## src/rtl/or_stim_gen_if.sv

```systemverilog
// Bus between the OR-gate stimulus generator, the DUT/checker pair and the test controller.
// Carries start, idata, check, busy, done and the error results (count, first failing vector).
interface or_stim_gen_if #(
    parameter int WIDTH = 10,
    parameter int ERR_W = 11
);
    logic               start;
    logic [0:WIDTH-1]   idata;
    logic               check;
    logic               busy;
    logic               done;
    logic [ERR_W-1:0]   err_count;
    logic               first_err_valid;
    logic [0:WIDTH-1]   first_err_vec;

    modport master (
        output start, check,
        input  idata, busy, done, err_count, first_err_valid, first_err_vec
    );

    modport slave (
        input  start, check,
        output idata, busy, done, err_count, first_err_valid, first_err_vec
    );
endinterface

```

## src/rtl/or_stim_gen.sv

```systemverilog
// Exhaustive OR-gate stimulus generator: sweeps all 2^WIDTH vectors, samples check.
// Ports: clk, rst (sync, active-high), bus (slave: start/check in; idata/busy/done/results out).
module or_stim_gen #(
    parameter int WIDTH  = 10,
    parameter int SETTLE = 2,
    parameter int ERR_W  = 11
) (
    input  logic clk,
    input  logic rst,
    or_stim_gen_if.slave bus
);
    localparam int CW = (SETTLE > 1) ? $clog2(SETTLE) : 1;
    localparam logic [CW-1:0] LAST = CW'(SETTLE - 1);

    typedef enum logic [1:0] {IDLE, APPLY, SAMPLE, DONE} state_t;

    state_t           state, state_nxt;
    logic [0:WIDTH-1] idata, idata_nxt;
    logic [CW-1:0]    cnt, cnt_nxt;
    logic [ERR_W-1:0] err, err_nxt;
    logic             fv, fv_nxt;
    logic [0:WIDTH-1] fvec, fvec_nxt;

    always_ff @(posedge clk) begin
        if (rst) begin
            state <= IDLE;
            idata <= '0;
            cnt   <= '0;
            err   <= '0;
            fv    <= 1'b0;
            fvec  <= '0;
        end else begin
            state <= state_nxt;
            idata <= idata_nxt;
            cnt   <= cnt_nxt;
            err   <= err_nxt;
            fv    <= fv_nxt;
            fvec  <= fvec_nxt;
        end
    end

    always_comb begin
        state_nxt = state;
        idata_nxt = idata;
        cnt_nxt   = cnt;
        err_nxt   = err;
        fv_nxt    = fv;
        fvec_nxt  = fvec;
        unique case (state)
            IDLE, DONE: begin
                if (bus.start) begin
                    state_nxt = APPLY;
                    idata_nxt = '0;
                    cnt_nxt   = '0;
                    err_nxt   = '0;
                    fv_nxt    = 1'b0;
                    fvec_nxt  = '0;
                end
            end
            APPLY: begin
                if (cnt == LAST) state_nxt = SAMPLE;
                else cnt_nxt = cnt + 1'b1;
            end
            SAMPLE: begin
                if (!bus.check) begin
                    // Saturate rather than wrap.
                    if (err != '1) err_nxt = err + 1'b1;
                    if (!fv) begin
                        fv_nxt   = 1'b1;
                        fvec_nxt = idata;
                    end
                end
                // All-ones is the last vector; never wrap to 0 in a sweep.
                if (&idata) begin
                    state_nxt = DONE;
                end else begin
                    idata_nxt = idata + 1'b1;
                    cnt_nxt   = '0;
                    state_nxt = APPLY;
                end
            end
            default: state_nxt = IDLE;
        endcase
    end

    assign bus.idata           = idata;
    assign bus.busy            = (state == APPLY) || (state == SAMPLE);
    assign bus.done            = (state == DONE);
    assign bus.err_count       = err;
    assign bus.first_err_valid = fv;
    assign bus.first_err_vec   = fvec;
endmodule
```

## src/flat_wrapper.sv

```systemverilog
// flat-port wrapper written by rule: the top's interface ports become plain ports
module or_stim_gen_flat 
#(
    parameter int WIDTH  = 10,
    parameter int SETTLE = 2,
    parameter int ERR_W  = 11
)
  (clk, rst, bus_start, bus_check, bus_idata, bus_busy, bus_done, bus_err_count, bus_first_err_valid, bus_first_err_vec);
  or_stim_gen_if #(.WIDTH(WIDTH), .ERR_W(ERR_W)) bus_i ();
  input  logic clk;
  input  logic rst;
  input wire logic [$bits(bus_i.start)-1:0] bus_start;
  input wire logic [$bits(bus_i.check)-1:0] bus_check;
  output wire logic [$bits(bus_i.idata)-1:0] bus_idata;
  output wire logic [$bits(bus_i.busy)-1:0] bus_busy;
  output wire logic [$bits(bus_i.done)-1:0] bus_done;
  output wire logic [$bits(bus_i.err_count)-1:0] bus_err_count;
  output wire logic [$bits(bus_i.first_err_valid)-1:0] bus_first_err_valid;
  output wire logic [$bits(bus_i.first_err_vec)-1:0] bus_first_err_vec;
  assign bus_i.start = bus_start;
  assign bus_i.check = bus_check;
  assign bus_idata = bus_i.idata;
  assign bus_busy = bus_i.busy;
  assign bus_done = bus_i.done;
  assign bus_err_count = bus_i.err_count;
  assign bus_first_err_valid = bus_i.first_err_valid;
  assign bus_first_err_vec = bus_i.first_err_vec;
  or_stim_gen #(.WIDTH(WIDTH), .SETTLE(SETTLE), .ERR_W(ERR_W)) u_core (.clk(clk), .rst(rst), .bus(bus_i));
endmodule
```

## config.mk

```make
export PLATFORM = asap7
export DESIGN_NAME = or_stim_gen_flat
export DESIGN_NICKNAME = d
export VERILOG_FILES = /design/src/rtl/or_stim_gen_if.sv /design/src/rtl/or_stim_gen.sv /design/src/flat_wrapper.sv
export SDC_FILE = /design/constraint.sdc
export NUM_CORES = 1
export LEC_CHECK = 0
export BUFFER_PORTS_ARGS = -buffer_cell BUFx2_ASAP7_75t_R
export CELL_PAD_IN_SITES_DETAIL_PLACEMENT = 1
export CELL_PAD_IN_SITES_GLOBAL_PLACEMENT = 2
export CORE_MARGIN = 1
export CORE_UTILIZATION = 30
export CORNER = TC
export CTS_CLUSTER_SIZE = 40
export DETAILED_ROUTE_END_ITERATION = 8
export PLACE_DENSITY = 0.73
export SLEW_MARGIN = 15
export SYNTH_ARGS = -nofsm -noshare
export SYNTH_HDL_FRONTEND = slang
export SYNTH_SLANG_ARGS = --single-unit
```

## constraint.sdc

```tcl
# times in ps, capacitances in fF
create_clock -name clk -period 550 [get_ports clk]
set_input_delay 110 -clock clk [delete_from_list [all_inputs] [get_ports clk]]
set_output_delay 110 -clock clk [all_outputs]
set_load 1 [all_outputs]
```

## asap7_excerpts/config.mk

```make
# From asap7/config.mk (excerpt)
# The design's config.mk overrides what is set with ?=.
export DONT_USE_CELLS          = *x1p*_ASAP7* *xp*_ASAP7*
export DONT_USE_CELLS          += SDF* ICG*
export PLACE_DENSITY ?= 0.60
export MIN_ROUTING_LAYER       ?= M2
export MIN_CLK_ROUTING_LAYER   ?= M4
export MAX_ROUTING_LAYER       ?= M7
```

## asap7_excerpts/tech.lef

```lef
# From asap7/lef/asap7_tech_1x_201209.lef (excerpt)
LAYER M1
  TYPE ROUTING ;
  DIRECTION VERTICAL ;
  PITCH 0.036 ;
  WIDTH 0.018 ;
END M1
LAYER M2
  TYPE ROUTING ;
  DIRECTION HORIZONTAL ;
  WIDTH 0.018 ;
  PITCH 0.045 0.036 ;
END M2
LAYER M3
  TYPE ROUTING ;
  DIRECTION VERTICAL ;
  PITCH 0.036 ;
  WIDTH 0.018 ;
END M3
LAYER M4
  TYPE ROUTING ;
  DIRECTION HORIZONTAL ;
  PITCH 0.048 ;
  WIDTH 0.024 ;
END M4
LAYER M5
  TYPE ROUTING ;
  DIRECTION VERTICAL ;
  PITCH 0.048 ;
  WIDTH 0.024 ;
END M5
LAYER M6
  TYPE ROUTING ;
  DIRECTION HORIZONTAL ;
  PITCH 0.064 ;
  WIDTH 0.032 ;
END M6
LAYER M7
  TYPE ROUTING ;
  DIRECTION VERTICAL ;
  PITCH 0.064 ;
  WIDTH 0.032 ;
  TYPE ROUTING ;
  DIRECTION VERTICAL ;
END M7
# From asap7/lef/asap7sc7p5t_28_R_1x_220121a.lef (excerpt)
SITE asap7sc7p5t
  CLASS CORE ;
  SIZE 0.054 BY 0.270 ;
END asap7sc7p5t
```

## asap7_excerpts/setRC.tcl

```tcl
# From asap7/setRC.tcl (excerpt)
# kohm/um and fF/um, for estimates until the routed wires are extracted.
set_layer_rc -layer M2 -resistance 4.62311E-02 -capacitance 1.84542E-01
set_layer_rc -layer M3 -resistance 3.63251E-02 -capacitance 1.53955E-01
set_layer_rc -layer M4 -resistance 2.03083E-02 -capacitance 1.89434E-01
set_layer_rc -layer M5 -resistance 1.93005E-02 -capacitance 1.71593E-01
set_layer_rc -layer M6 -resistance 1.18619E-02 -capacitance 1.76146E-01
set_layer_rc -layer M7 -resistance 1.25311E-02 -capacitance 1.47030E-01
set_wire_rc -signal -resistance 3.23151E-02 -capacitance 1.73323E-01
set_wire_rc -clock -resistance 5.13971E-02 -capacitance 1.44549E-01
```

## asap7_excerpts/cells.lib

```liberty
/* Excerpt of the cell library that the flow read, with its values unchanged. It holds, for a
   selection of cell families, the type with the most instances after synthesis (run 1). It also
   covers part of the worst setup path after layout (run 1). Delay tables are given for some arcs of
   that path, cut to the rows and columns near its slews and loads. Of an arc's conditions, only
   those that set its delay on the path are kept. Units and nominal conditions, the same in each
   file, are given once. Other cells, attributes and tables are omitted. */
/* asap7/lib/NLDM/asap7sc7p5t_AO_RVT_TT_nldm_211120.lib.gz */
library (asap7sc7p5t_AO_RVT_TT_nldm_211120) {
  delay_model : table_lookup;
  capacitive_load_unit (1,ff);
  leakage_power_unit : "1pW";
  time_unit : "1ps";
  voltage_unit : "1V";
  nom_temperature : 25;
  nom_voltage : 0.7;
  operating_conditions (PVT_0P7V_25C) {
    process : 1;
    temperature : 25;
    voltage : 0.7;
  }
  lu_table_template (delay_template_7x7_x1) {
    variable_1 : input_net_transition;
    variable_2 : total_output_net_capacitance;
  }
  cell (AO21x1_ASAP7_75t_R) {
    area : 0.08748;
    leakage_power () {
      value : 121.333;
    }
    pin (Y) {
      direction : output;
      function : "(A1 * A2) + (B)";
    }
    pin (A1) {
      direction : input;
      capacitance : 0.556025;
    }
    pin (A2) {
      direction : input;
      capacitance : 0.57002;
    }
    pin (B) {
      direction : input;
      capacitance : 0.570737;
    }
  }
  cell (AOI22x1_ASAP7_75t_R) {
    area : 0.1458;
    pin (Y) {
      direction : output;
      function : "(!A1 * !B1) + (!A1 * !B2) + (!A2 * !B1) + (!A2 * !B2)";
      timing () {
        related_pin : "A2";
        timing_sense : negative_unate;
        timing_type : combinational;
        when : "(A1 * !B1 * B2)";
        cell_rise (delay_template_7x7_x1) {
          index_1 ("40, 80");
          index_2 ("11.52, 23.04, 46.08");
          values ( \
            "65.1751, 109.65, 198.319", \
            "78.5256, 122.99, 211.499" \
          );
        }
      }
    }
    pin (A1) {
      direction : input;
      capacitance : 1.07125;
    }
    pin (A2) {
      direction : input;
      capacitance : 1.20547;
    }
    pin (B1) {
      direction : input;
      capacitance : 0.977455;
    }
    pin (B2) {
      direction : input;
      capacitance : 1.12135;
    }
  }
}
/* asap7/lib/NLDM/asap7sc7p5t_INVBUF_RVT_TT_nldm_220122.lib.gz */
library (asap7sc7p5t_INVBUF_RVT_TT_nldm_211120) {
  lu_table_template (delay_template_7x7_x1) {
    variable_1 : input_net_transition;
    variable_2 : total_output_net_capacitance;
  }
  cell (INVx1_ASAP7_75t_R) {
    area : 0.04374;
    leakage_power () {
      value : 51.1588;
    }
    pin (Y) {
      direction : output;
      function : "!A";
      timing () {
        related_pin : "A";
        timing_sense : negative_unate;
        timing_type : combinational;
        cell_fall (delay_template_7x7_x1) {
          index_1 ("40, 80, 160");
          index_2 ("2.88, 5.76");
          values ( \
            "24.5832, 35.049", \
            "33.1966, 47.1425", \
            "44.3655, 63.7283" \
          );
        }
      }
    }
    pin (A) {
      direction : input;
      capacitance : 0.619928;
    }
  }
}
/* asap7/lib/NLDM/asap7sc7p5t_OA_RVT_TT_nldm_211120.lib.gz */
library (asap7sc7p5t_OA_RVT_TT_nldm_211120) {
  lu_table_template (delay_template_7x7_x1) {
    variable_1 : input_net_transition;
    variable_2 : total_output_net_capacitance;
  }
  cell (OA21x2_ASAP7_75t_R) {
    area : 0.10206;
    leakage_power () {
      value : 177.822;
    }
    pin (Y) {
      direction : output;
      function : "(A1 * B) + (A2 * B)";
      timing () {
        related_pin : "A2";
        timing_sense : positive_unate;
        timing_type : combinational;
        cell_rise (delay_template_7x7_x1) {
          index_1 ("10, 20");
          index_2 ("1.44, 2.88");
          values ( \
            "21.9589, 25.6327", \
            "25.0815, 28.7889" \
          );
        }
      }
    }
    pin (A1) {
      direction : input;
      capacitance : 0.554684;
    }
    pin (A2) {
      direction : input;
      capacitance : 0.584891;
    }
    pin (B) {
      direction : input;
      capacitance : 0.572654;
    }
  }
}
/* asap7/lib/NLDM/asap7sc7p5t_SEQ_RVT_TT_nldm_220123.lib */
library (asap7sc7p5t_SEQ_RVT_TT_nldm_220123) {
  lu_table_template (delay_template_7x7) {
    variable_1 : input_net_transition;
    variable_2 : total_output_net_capacitance;
  }
  cell (DFFHQNx1_ASAP7_75t_R) {
    area : 0.2916;
    leakage_power () {
      value : 229.737;
    }
    pin (QN) {
      direction : output;
      function : "IQN";
      timing () {
        related_pin : "CLK";
        timing_sense : non_unate;
        timing_type : rising_edge;
        cell_rise (delay_template_7x7) {
          index_1 ("20, 40");
          index_2 ("2.88, 5.76, 11.52, 23.04");
          values ( \
            "64.6866, 77.9935, 101.628, 147.28", \
            "70.0953, 83.3979, 107.046, 152.682" \
          );
        }
      }
    }
    pin (CLK) {
      direction : input;
      capacitance : 0.474736;
    }
    pin (D) {
      direction : input;
      capacitance : 0.558822;
    }
    ff (IQN,IQNN) {
      clocked_on : "CLK";
      next_state : "!D";
    }
  }
}
/* asap7/lib/NLDM/asap7sc7p5t_SIMPLE_RVT_TT_nldm_211120.lib.gz */
library (asap7sc7p5t_SIMPLE_RVT_TT_nldm_211120) {
  lu_table_template (delay_template_7x7_x1) {
    variable_1 : input_net_transition;
    variable_2 : total_output_net_capacitance;
  }
  cell (AND2x2_ASAP7_75t_R) {
    area : 0.08748;
    pin (Y) {
      direction : output;
      function : "(A * B)";
      timing () {
        related_pin : "B";
        timing_sense : positive_unate;
        timing_type : combinational;
        cell_fall (delay_template_7x7_x1) {
          index_1 ("20, 40, 80");
          index_2 ("2.88, 5.76, 11.52");
          values ( \
            "27.4639, 32.7735, 42.4365", \
            "34.0313, 39.3245, 49.0644", \
            "43.3393, 48.9381, 58.8166" \
          );
        }
      }
    }
    pin (A) {
      direction : input;
      capacitance : 0.483326;
    }
    pin (B) {
      direction : input;
      capacitance : 0.526322;
    }
  }
}
```

* Cells and area after synthesis (run 1), for the excerpt's cell types
** Cells by type
- INVx1 :: number 40, area 1.750 um^2
- DFFHQNx1 :: number 35, area 10.206 um^2
- OA21x2 :: number 15, area 1.531 um^2
- AO21x1 :: number 15, area 1.312 um^2
- AND2x2 :: number 11, area 0.962 um^2
- AOI22x1 :: number 3, area 0.437 um^2
- types not in the excerpt (25) :: number 109, area 11.387 um^2
- all cells :: number 228, area 27.585 um^2

* Worst setup path after layout (run 1), arc by arc
With extracted wires. A load is pins plus wire; the timer also models wire resistance, so a delay can differ from the table's value at that load.
** Launch
- Path type :: reg2reg
- Clock arrival at the launching flip-flop :: 51.5 ps
** Arc by arc
- DFFHQNx1 :: timing arc CLK -> QN, transitions rise -> rise, wire delay to the input 0.0 ps, input transition 31.7 ps, load 8.33 fF, arc delay 91.3 ps, output arrival 142.8 ps
- INVx1 :: timing arc A -> Y, transitions rise -> fall, wire delay to the input 0.2 ps, input transition 85.6 ps, load 5.08 fF, arc delay 44.4 ps, output arrival 187.3 ps
- AND2x2 :: timing arc B -> Y, transitions fall -> fall, wire delay to the input 0.8 ps, input transition 55.7 ps, load 9.50 fF, arc delay 48.6 ps, output arrival 236.8 ps
- AOI22x1 :: timing arc A2 -> Y, transitions fall -> rise, wire delay to the input 0.6 ps, input transition 40.5 ps, load 17.34 fF, arc delay 85.1 ps, output arrival 322.5 ps
- AND3x1 :: timing arc C -> Y, transitions rise -> rise, wire delay to the input 5.3 ps, input transition 166.9 ps, load 0.62 fF, arc delay 39.5 ps, output arrival 367.3 ps
- OA21x2 :: timing arc A2 -> Y, transitions rise -> rise, wire delay to the input 0.0 ps, input transition 14.3 ps, load 0.59 fF, arc delay 21.1 ps, output arrival 388.4 ps
** End of the path
- Arrival :: 388.5 ps
- Required time :: 590.3 ps
- Path slack :: 201.8 ps

==> results of run 1 <==
==> kinds of logic (layout without fill, tap and decap cells) <==
logic type	after synthesis	count (layout)	synth area share
AOI/OAI and AO/OA	60	60	0.2426
buffers and inverters	51	85	0.1020
DFF	35	35	0.3700
xor gates and xnor gates	2	2	0.01216
adders and majority gates	2	2	0.009514
and+or+nand+nor	78	78	0.2637
==> power groups by stage <==
stage,Clock [mW],Combinational [mW],Sequential [mW]
after detailed placement,0,0.0229,0.0829
after global routing,0.0496,0.0240,0.0796
after CTS,0.0466,0.0230,0.0795
final,0.0452,0.0228,0.0795
after floorplan,0,0.0218,0.0812
after global placement,0,0.0228,0.0829
==> worst max-delay path by stage <==
stage / from / end / slack [ps]
after floorplan: bus_start / u_core.bus.first_err_vec[5] / 245
after CTS: u_core.state[1] / u_core.bus.first_err_vec[8] / 203
after global placement: bus_check / u_core.bus.first_err_vec[8] / 201
after global routing: u_core.state[1] / u_core.bus.first_err_vec[8] / 187
after detailed placement: bus_check / u_core.bus.first_err_vec[8] / 197
final: u_core.state[1] / u_core.bus.first_err_vec[8] / 202
==> critical path, cell delays in order (launching register included) <==
cell and delay, ps:
DFFHQNx1 91, INVx1 44, AND2x2 49, AOI22x1 85, AND3x1 39, OA21x2 21
==> per-stage QoR <==
stage / worst slack, ps / power, mW / cell area, µm² / utilization / std cells
detailed placement: 197.0 / 0.1058 / 31.26 / 0.3461 / 324
global placement: 201.4 / 0.1057 / 31.26 / 0.3461 / 324
global route: 186.6 / 0.1533 / 31.97 / 0.3540 / 332
finish: 201.8 / 0.1475 / 31.97 / 0.3540 / 332
floorplan: 245.1 / 0.1030 / 27.59 / - / 228
CTS: 202.6 / 0.1491 / 31.97 / 0.3540 / 332
==> metal layers <==
metal | GRT usage | share of wire | up-vias
M1 | - | - | 836
M2 | 0.1270 | 0.46 | 1097
M3 | 0.09959 | 0.45 | 85
M4 | 0.01784 | 0.043 | 31
M5 | 0.02309 | 0.045 | 0
M6 | 0 | 0 | 0
M7 | 0 | 0 | -
==> cell type report <==
| type | instances | area [µm²] | share of cell area |
|---|---|---|---|
| clock buffers | 8 | 0.7144 | 0.02234 |
| inverters | 40 | 1.750 | 0.05472 |
| multi-input cells | 142 | 14.57 | 0.4555 |
| flip-flops and latches | 35 | 10.21 | 0.3192 |
| well taps | 70 | 2.041 | 0.06384 |
| repair buffers | 37 | 2.697 | 0.08436 |
==> cells in the mapped netlist <==
cell type   n
AOI22x1     3
AOI211x1    1
AOI21x1     9
OAI22x1     4
OA211x2     4
AND2x2     11
DFFHQNx1   35
OA22x2      1
AND5x1      2
BUFx6f      2
XOR2x2      1
OA21x2     15
BUFx4f      2
AO21x1     15
NOR2x1     15
BUFx2       5
AND3x1     14
MAJx2       2
OAI21x1     4
NAND2x1     9
NOR3x1      2
AND3x2      1
XNOR2x1     1
OR3x1       6
AO221x1     2
BUFx3       2
AO32x1      2
OR2x2       6
INVx1      40
OR5x1       4
OR4x1       8
==> layout by cell type (no fill, tap or decap) <==
cell type and instances:
OR4x1 8, AOI211x1 1, BUFx10 1, AND3x2 1
OR5x1 4, OA211x2 4, AND3x1 14, AOI21x1 9
OA22x2 1, OAI21x1 4, AND2x2 11, NOR2x1 15
AO21x1 15, OAI22x1 4, AO221x1 2, XOR2x2 1
OR2x2 6, AND5x1 2, MAJx2 2, NAND2x1 9
AOI22x1 3, NOR3x1 2, INVx1 40, OA21x2 15
AO32x1 2, XNOR2x1 1, DFFHQNx1 35, BUFx2 44
OR3x1 6
==> flip-flops by register name (all words and copies together) (netlist names) <==
register / flops
u_core.cnt: 1
u_core.bus.first_err_vec: 10
u_core.bus.first_err_valid: 1
u_core.bus.err_count: 11
u_core.state: 2
u_core.bus.idata: 10
==> results.md, run 1 <==
- Reg2reg path depth: 5
- Status: finished, final reports clean
- Final #Nets: 265
- Cells after synthesis: 228
- DIE AREA: 134.3 µm²
- Core ar.: 90.32 µm²
- DR pass1 iterations: 4
- Max capacitance violation total: 0
- Post-detail-place hpwl: 431.8 µm
- M3 WL: 264 µm
- Sw frac: 0.2839
- Synthesized area: 27.59 µm²
- Hold Crit Start: u_core.bus.idata[2]
- Clock sinks: 35
- Hold_ws: 53.74 ps
- Seq/Total Area, Yosys: 0.3700
- Buffers on Ports: 37
- DRT M2 WL: about 270 µm
- Reg2Reg Setup Slack: 202 ps
- Reg2Reg Launch Point: u_core.state[1]
- Post-CTS Setup Bufs: 0
- Critical Path Fanout Max: 17
- Arrival time worst endpoint: just under 400 ps
- TritonCTS clock tree: built
- Final Skew: between 4 and 5 ps
- PwrDens: 4614 mW/mm²
- Clock Tree Buf Depth: 2
- Htree depth: 2
- Rows: 35
- Syn Area/Cell: 0.1210 µm²
- Post-synth top area share: 0.3700
- DRC: 0
- Largest net degree at the start of global routing: 21
- Post-route setup TNS: 0 ps
- M4 WL post-DR: 25 µm
- Final Hold Viols: 0
- CTS Buf Count: 5
- Largest cells by area after synthesis: DFFHQNx1 37%, INVx1 6.3%, OA21x2 5.5%
- Yosys reg bits: 35
- Post-cts sizing count: 0
- Synth warn: 1
- Die Ht: ~12 µm
- Mapped Nets: 232
- Initial core utilization: 0.3054
- WL/cell: 1.759 µm
- Top Ports: 38
- Leak: 28.89 nW
- Fin. max-slew vios: 0
- First-pass GRT wire length: ~940 µm
- Nature of the critical path endpoint: register
- Filler instances: about 580
- Peak VDD IR: between 0.8 and 0.9 mV
- Hold endpoint: u_core.bus.idata[2]
- Seq pwr share: 0.539
- Via count: a little over 2000
- Max Fclk: 2872 MHz
- Internal power: 0.1056 mW
- Via-to-Cell Ratio: 6.172
- N_diodes: 0
- Antenna-violating nets left: 0
- Clock share of power: 0.306
- GRT Residual Overflow: 0
- CP Launch Type: register
- Layout area overhead: 15.91%
- Top cell type by total area after synthesis: DFFHQNx1
- Rel. slew slack: 0.4778
- NetSw: between 0.04 and 0.05 mW
- Hold-fix buffer count after cts: 0
- Vias in the first global route: a little under 2000
- Skew-Pair Late Insertion Delay: 52 ps
- Width of the die: 11.59 µm
- Worst min-delay path class: reg -> reg
- Layout cell share with drive strength beyond 1: 0.3282
- Fin crit period: 348.2 ps
- Detailed Route Iter0 Violations: 14
- Clock Tree Root: BUFx2
- Worst hold path cell count: 1
- Reg2reg end: u_core.bus.first_err_vec[8]
- Distinct cells, synth: 31
- Fin crit share: 0.6331
- Worst slew pin tran: 167.1 ps
- DRT Wirelength: 584 µm
- Final number of setup-violating endpoints: 0
- Type of the worst setup path: reg -> reg
- Placer Congestion: ~0.51
- Total Routing Usage GR: 0.05438
- Unrepaired setup endpoints after global routing: false
- Clk slew on worst S/H paths: about 33 ps
- Req. time, crit path: 590 ps
- Combinational power share: 0.154
(Power assumes the default switching activity.)
==> run 2: changes to the inputs <==
Settings changed: PLACE_DENSITY 0.73 to 0.75.
Clock period 550 ps to 290 ps, I/O delays scaled along.
==> run 2 against run 1 <==
Effect of this change:
- power up 110%
- design area up 6.0%
- highest routed layer unchanged
- non-clock buffer count up 18
- first-iteration DRC count rose to 3.5 times the previous value
==> results.md, run 2 (synthesis gave the netlist of run 1 again) <==
- Htree depth: 2
- Core ar.: 90.32 µm²
- Clock Tree Root: BUFx2
- Setup WS pre-CTS: 21.44 ps
- Status: finished, final reports clean
- Antenna-violating nets left: 0
- Peak VDD IR: 2.563 mV
- Nature of the critical path endpoint: primary output
- Placer Congestion: 0.5263
- Buffers on Ports: 37
- Max capacitance violation total: 0
- Unrepaired setup endpoints after global routing: false
- Fin util: 0.3753
- Die Ht: 11.59 µm
- DIE AREA: 134.3 µm²
- PwrDens: 9088 mW/mm²
- Internal power: 0.2211 mW
- Rel. slew slack: 0.7687
- Arrival time worst endpoint: roughly 220 ps
- Design area: 33.90 µm²
- WL/cell: 1.726 µm
- Final Total Pwr: 0.3081 mW
- DR pass1 iterations: 4
- Seq pwr share: 0.480
- Critical Path Fanout Max: 5
- Post-route setup TNS: 0 ps
- N_diodes: 0
- Layout area overhead: 22.89%
- Fin worst setup slack: 14.91 ps
- Width of the die: 11.59 µm
- Most common cell after layout, fill and taps aside: BUFx2
- Type of the worst setup path: reg -> out
- Rows: 35
- Final Hold Viols: 0
- CP Launch Type: register
- Via count: around 2100
- Clock sinks: 35
- Fin crit period: between 200 and 300 ps
- Final number of setup-violating endpoints: 0
- First-pass GRT wire length: 982 µm
- DRC: 0
- Top Ports: 38
- Layout cell share with drive strength beyond 1: 0.3714
- Clk slew on worst S/H paths: 37 ps
- Total Routing Usage GR: 0.05686
- Final Skew: 5.060 ps
- Combinational power share: 0.170
- Most frequent cells in the layout: 42 x BUFx2, 40 x INVx1, 35 x DFFHQNx1
- Fin. max-slew vios: 0
- Dpl cell area: approximately 33 µm²
- Reg2Reg Setup Slack: 22 ps
- Vias in the first global route: just over 2000
- Hold-fix buffer count after cts: 0
- NetSw: 0.08693 mW
- DRT Wirelength: 604 µm
- Worst min-delay path class: in -> reg
- Hold_ws: 17.23 ps
- CTS Buf Count: 5
- Clock Tree Buf Depth: 2
- TritonCTS clock tree: built
- Detailed Route Iter0 Violations: 49
- Post-detail-place hpwl: 464.4 µm
- Sw frac: 0.2822
- Max Fclk: approximately 3600 MHz
- Leak: 32.66 nW
- Max reg flops: 11
- Initial core utilization: 0.3054
- Req. time, crit path: about 230 ps
- Fin crit share: 0.9486
- Skew-Pair Late Insertion Delay: between 50 and 60 ps
- Final #Nets: 283
- Placed Cells: 340
- Largest net degree at the start of global routing: 18
- Final Non-Filler Cells: 350
- GRT Residual Overflow: 0
- Via-to-Cell Ratio: 6.111
- Clock share of power: 0.351
- Worst slew pin tran: about 74 ps
run 2: cell types whose count changed in the layout (fill, tap and decap cells not counted):
cell | before | now
INVx3 | 0 | 2
BUFx24 | 0 | 1
BUFx2 | 44 | 42
BUFx3 | 0 | 16
BUFx10 | 1 | 0
BUFx6f | 0 | 2
run 2: worst max-delay path, cell delays in order, from the launching register on:
cell and delay (ps):
DFFHQNx1 70, BUFx3 31, XOR2x2 40, BUFx2 21
run 2: per-layer routing:
metal	GRT usage	wire length, µm	vias up
M3	0.1048	275	87
M5	0.02124	25	0
M4	0.01962	37	31
M7	0	0	-
M1	-	-	873
M2	0.1335	266	1148
M6	0	0	0
run 2: area by class of cell:
class | count | area (µm²)
timing repair buffer | 55 | 4.389
sequential | 35 | 10.21
tap | 70 | 2.041
clock inverter | 2 | 0.1458
multi-input combinational | 142 | 14.57
inverter | 40 | 1.750
fill | 572 | 56.42
clock buffer | 6 | 0.8019
run 2: final timing paths:
kind	end	cells past startpoint	start
setup reg to reg	u_core.bus.err_count[9]	5	u_core.bus.err_count[0]
hold / removal	u_core.bus.err_count[10]	2	rst
hold reg to reg	u_core.bus.idata[2]	1	u_core.bus.idata[2]
setup / recovery	bus_busy	3	u_core.state[1]
run 2: what timing repair did:
action | in CTS | in global routing
setup buffers | 0 | 2
setup endpoints to repair | 0 | 1
gates resized for setup | 0 | 0
run 2: power groups by stage:
stage                     clock network (mW)  logic (mW)  registers (mW)
after global routing                   0.116      0.0552           0.148
after floorplan                            0      0.0414           0.154
after detailed placement                   0      0.0510           0.155
after global placement                     0      0.0513           0.155
after CTS                              0.111      0.0513           0.148
final                                  0.108      0.0523           0.148
==> run 3: changes to the inputs <==
Settings changed: CORE_UTILIZATION 30 to 32, PLACE_DENSITY 0.75 to 0.79.
==> run 3 against run 2 <==
Effect of this change:
- sequential power is essentially flat
- clock power is 15% lower
- design area shrank 1.2%
- die area decreased by 5.2%
- largest power group unchanged
==> results.md, run 3 (synthesis gave the netlist of run 1 again) <==
- Status: finished, final reports clean
- GRT Residual Overflow: 0
- Worst slew pin tran: between 70 and 80 ps
- Fin crit period: between 200 and 300 ps
- M3 WL: 275 µm
- Final Hold Viols: 0
- Unrepaired setup endpoints after global routing: false
- Width of the die: 11.28 µm
- M3 usage: 0.1139
- Leak: 31.99 nW
- N_diodes: 0
- DIE AREA: 127.3 µm²
- DR pass1 iterations: 2
- Layout cell share with drive strength beyond 1: 0.3692
- First-pass GRT wire length: approximately 970 µm
- Max capacitance violation total: 0
- Dpl cell area: 32.75 µm²
- CTS Buf Count: 5
- Most frequent cells in the layout: 42 x BUFx2, 40 x INVx1, 35 x DFFHQNx1
- Post-CTS Setup Bufs: 0
- Largest net degree at the start of global routing: 18
- Final number of setup-violating endpoints: 0
- M4 WL post-DR: 36 µm
- Worst setup startpoint: u_core.state[1]
- Initial core utilization: 0.3254
- Arrival time worst endpoint: 219 ps
- Peak VDD IR: 2.232 mV
- Antenna-violating nets left: 0
- Total Routing Usage GR: 0.06032
- CP Launch Type: register
- Hold-fix buffer count after cts: 0
- M2 Use GR: 0.1405
- Critical Path Fanout Max: 6
- Max Fclk: 3604 MHz
- DRT M2 WL: 253 µm
- Layout area overhead: 21.46%
- DRC: 0
- Rows: 34
- Clock sinks: 35
- PwrDens: a little under 9000 mW/mm²
- Clock Tree Buf Depth: 2
- Die Ht: 11.28 µm
- Post-cts sizing count: 0
- Top Usage Layer GRT: M2
- Worst min-delay path class: in -> reg
- Fin. max-slew vios: 0
- Nature of the critical path endpoint: primary output
- Max reg flops: 11
- WL/cell: 1.695 µm
- Req. time, crit path: 232 ps
- Fin crit share: 0.9568
- Via count: 2107
- Via-to-Cell Ratio: 6.072
- Top Ports: 38
- Clk slew on worst S/H paths: between 30 and 40 ps
- Reg2Reg Launch Point: u_core.state[1]
- Post-route setup TNS: 0 ps
- Type of the worst setup path: reg -> out
- Htree depth: 2
- Rel. slew slack: 0.7716
- Core ar.: 84.77 µm²
- Design area: ~34 µm²
- TritonCTS clock tree: built
- Placer Congestion: 0.5334
- Final #Nets: approximately 280
- Detailed Route Iter0 Violations: 45
- Post-detail-place hpwl: roughly 460 µm
- DRT Wirelength: 588 µm
- Buffers on Ports: 37
- Clock Tree Root: BUFx2
- Skew-Pair Late Insertion Delay: 54 ps
- Vias in the first global route: 2064
- Most common cell after layout, fill and taps aside: BUFx2
- Hold Crit Start: bus_check
- Routing usage on M4: 0.01905
- Final Skew: around 5.0 ps
==> run 3: final cells by class <==
type / instances / area (µm²)
inverter: 40 / 1.750
tap: 68 / 1.983
clock buffer: 7 / 0.6853
timing repair buffer: 54 / 4.243
multi-input combinational: 142 / 14.57
fill: 555 / 51.26
clock inverter: 1 / 0.07290
sequential: 35 / 10.21
==> run 3: path summary, 6_finish.rpt <==
path	cells after the start	slack, ps	end
max	3	13	bus_busy
min	3	34	u_core.bus.first_err_valid
max reg2reg	7	22	u_core.bus.first_err_vec[2]
min reg2reg	1	53	u_core.bus.idata[2]
==> run 3: metrics by stage <==
stage,worst slack [ps],hold slack [ps],util,instances,total power [mW]
2_1_floorplan,20.43,53.08,-,228,0.1953
3_3_place_gp,27.51,54.02,0.3863,339,0.2058
3_5_place_dp,25.42,55.61,0.3863,339,0.2057
4_1_cts,11.49,32.46,0.3953,347,0.2922
5_1_grt,4.507,32.78,0.3953,347,0.2992
6_report,12.52,33.64,0.3953,347,0.2907
==> run 3: metal layers <==
layer  share of wire  vias up
M7                 0        -
M6                 0        0
M5             0.039        0
M4             0.061       30
M3              0.47       74
M2              0.43     1132
M1                 -      871
==> run 3: worst max-delay path: stages (launching register included) <==
cell	delay, ps
DFFHQNx1	71
BUFx3	34
XOR2x2	40
BUFx2	21
==> run 3: power by group <==
part	internal (mW)	switching (mW)
Combinational	0.0201	0.0309
Sequential	0.146	0.00213
Clock	0.0396	0.0522
Total	0.205	0.0853
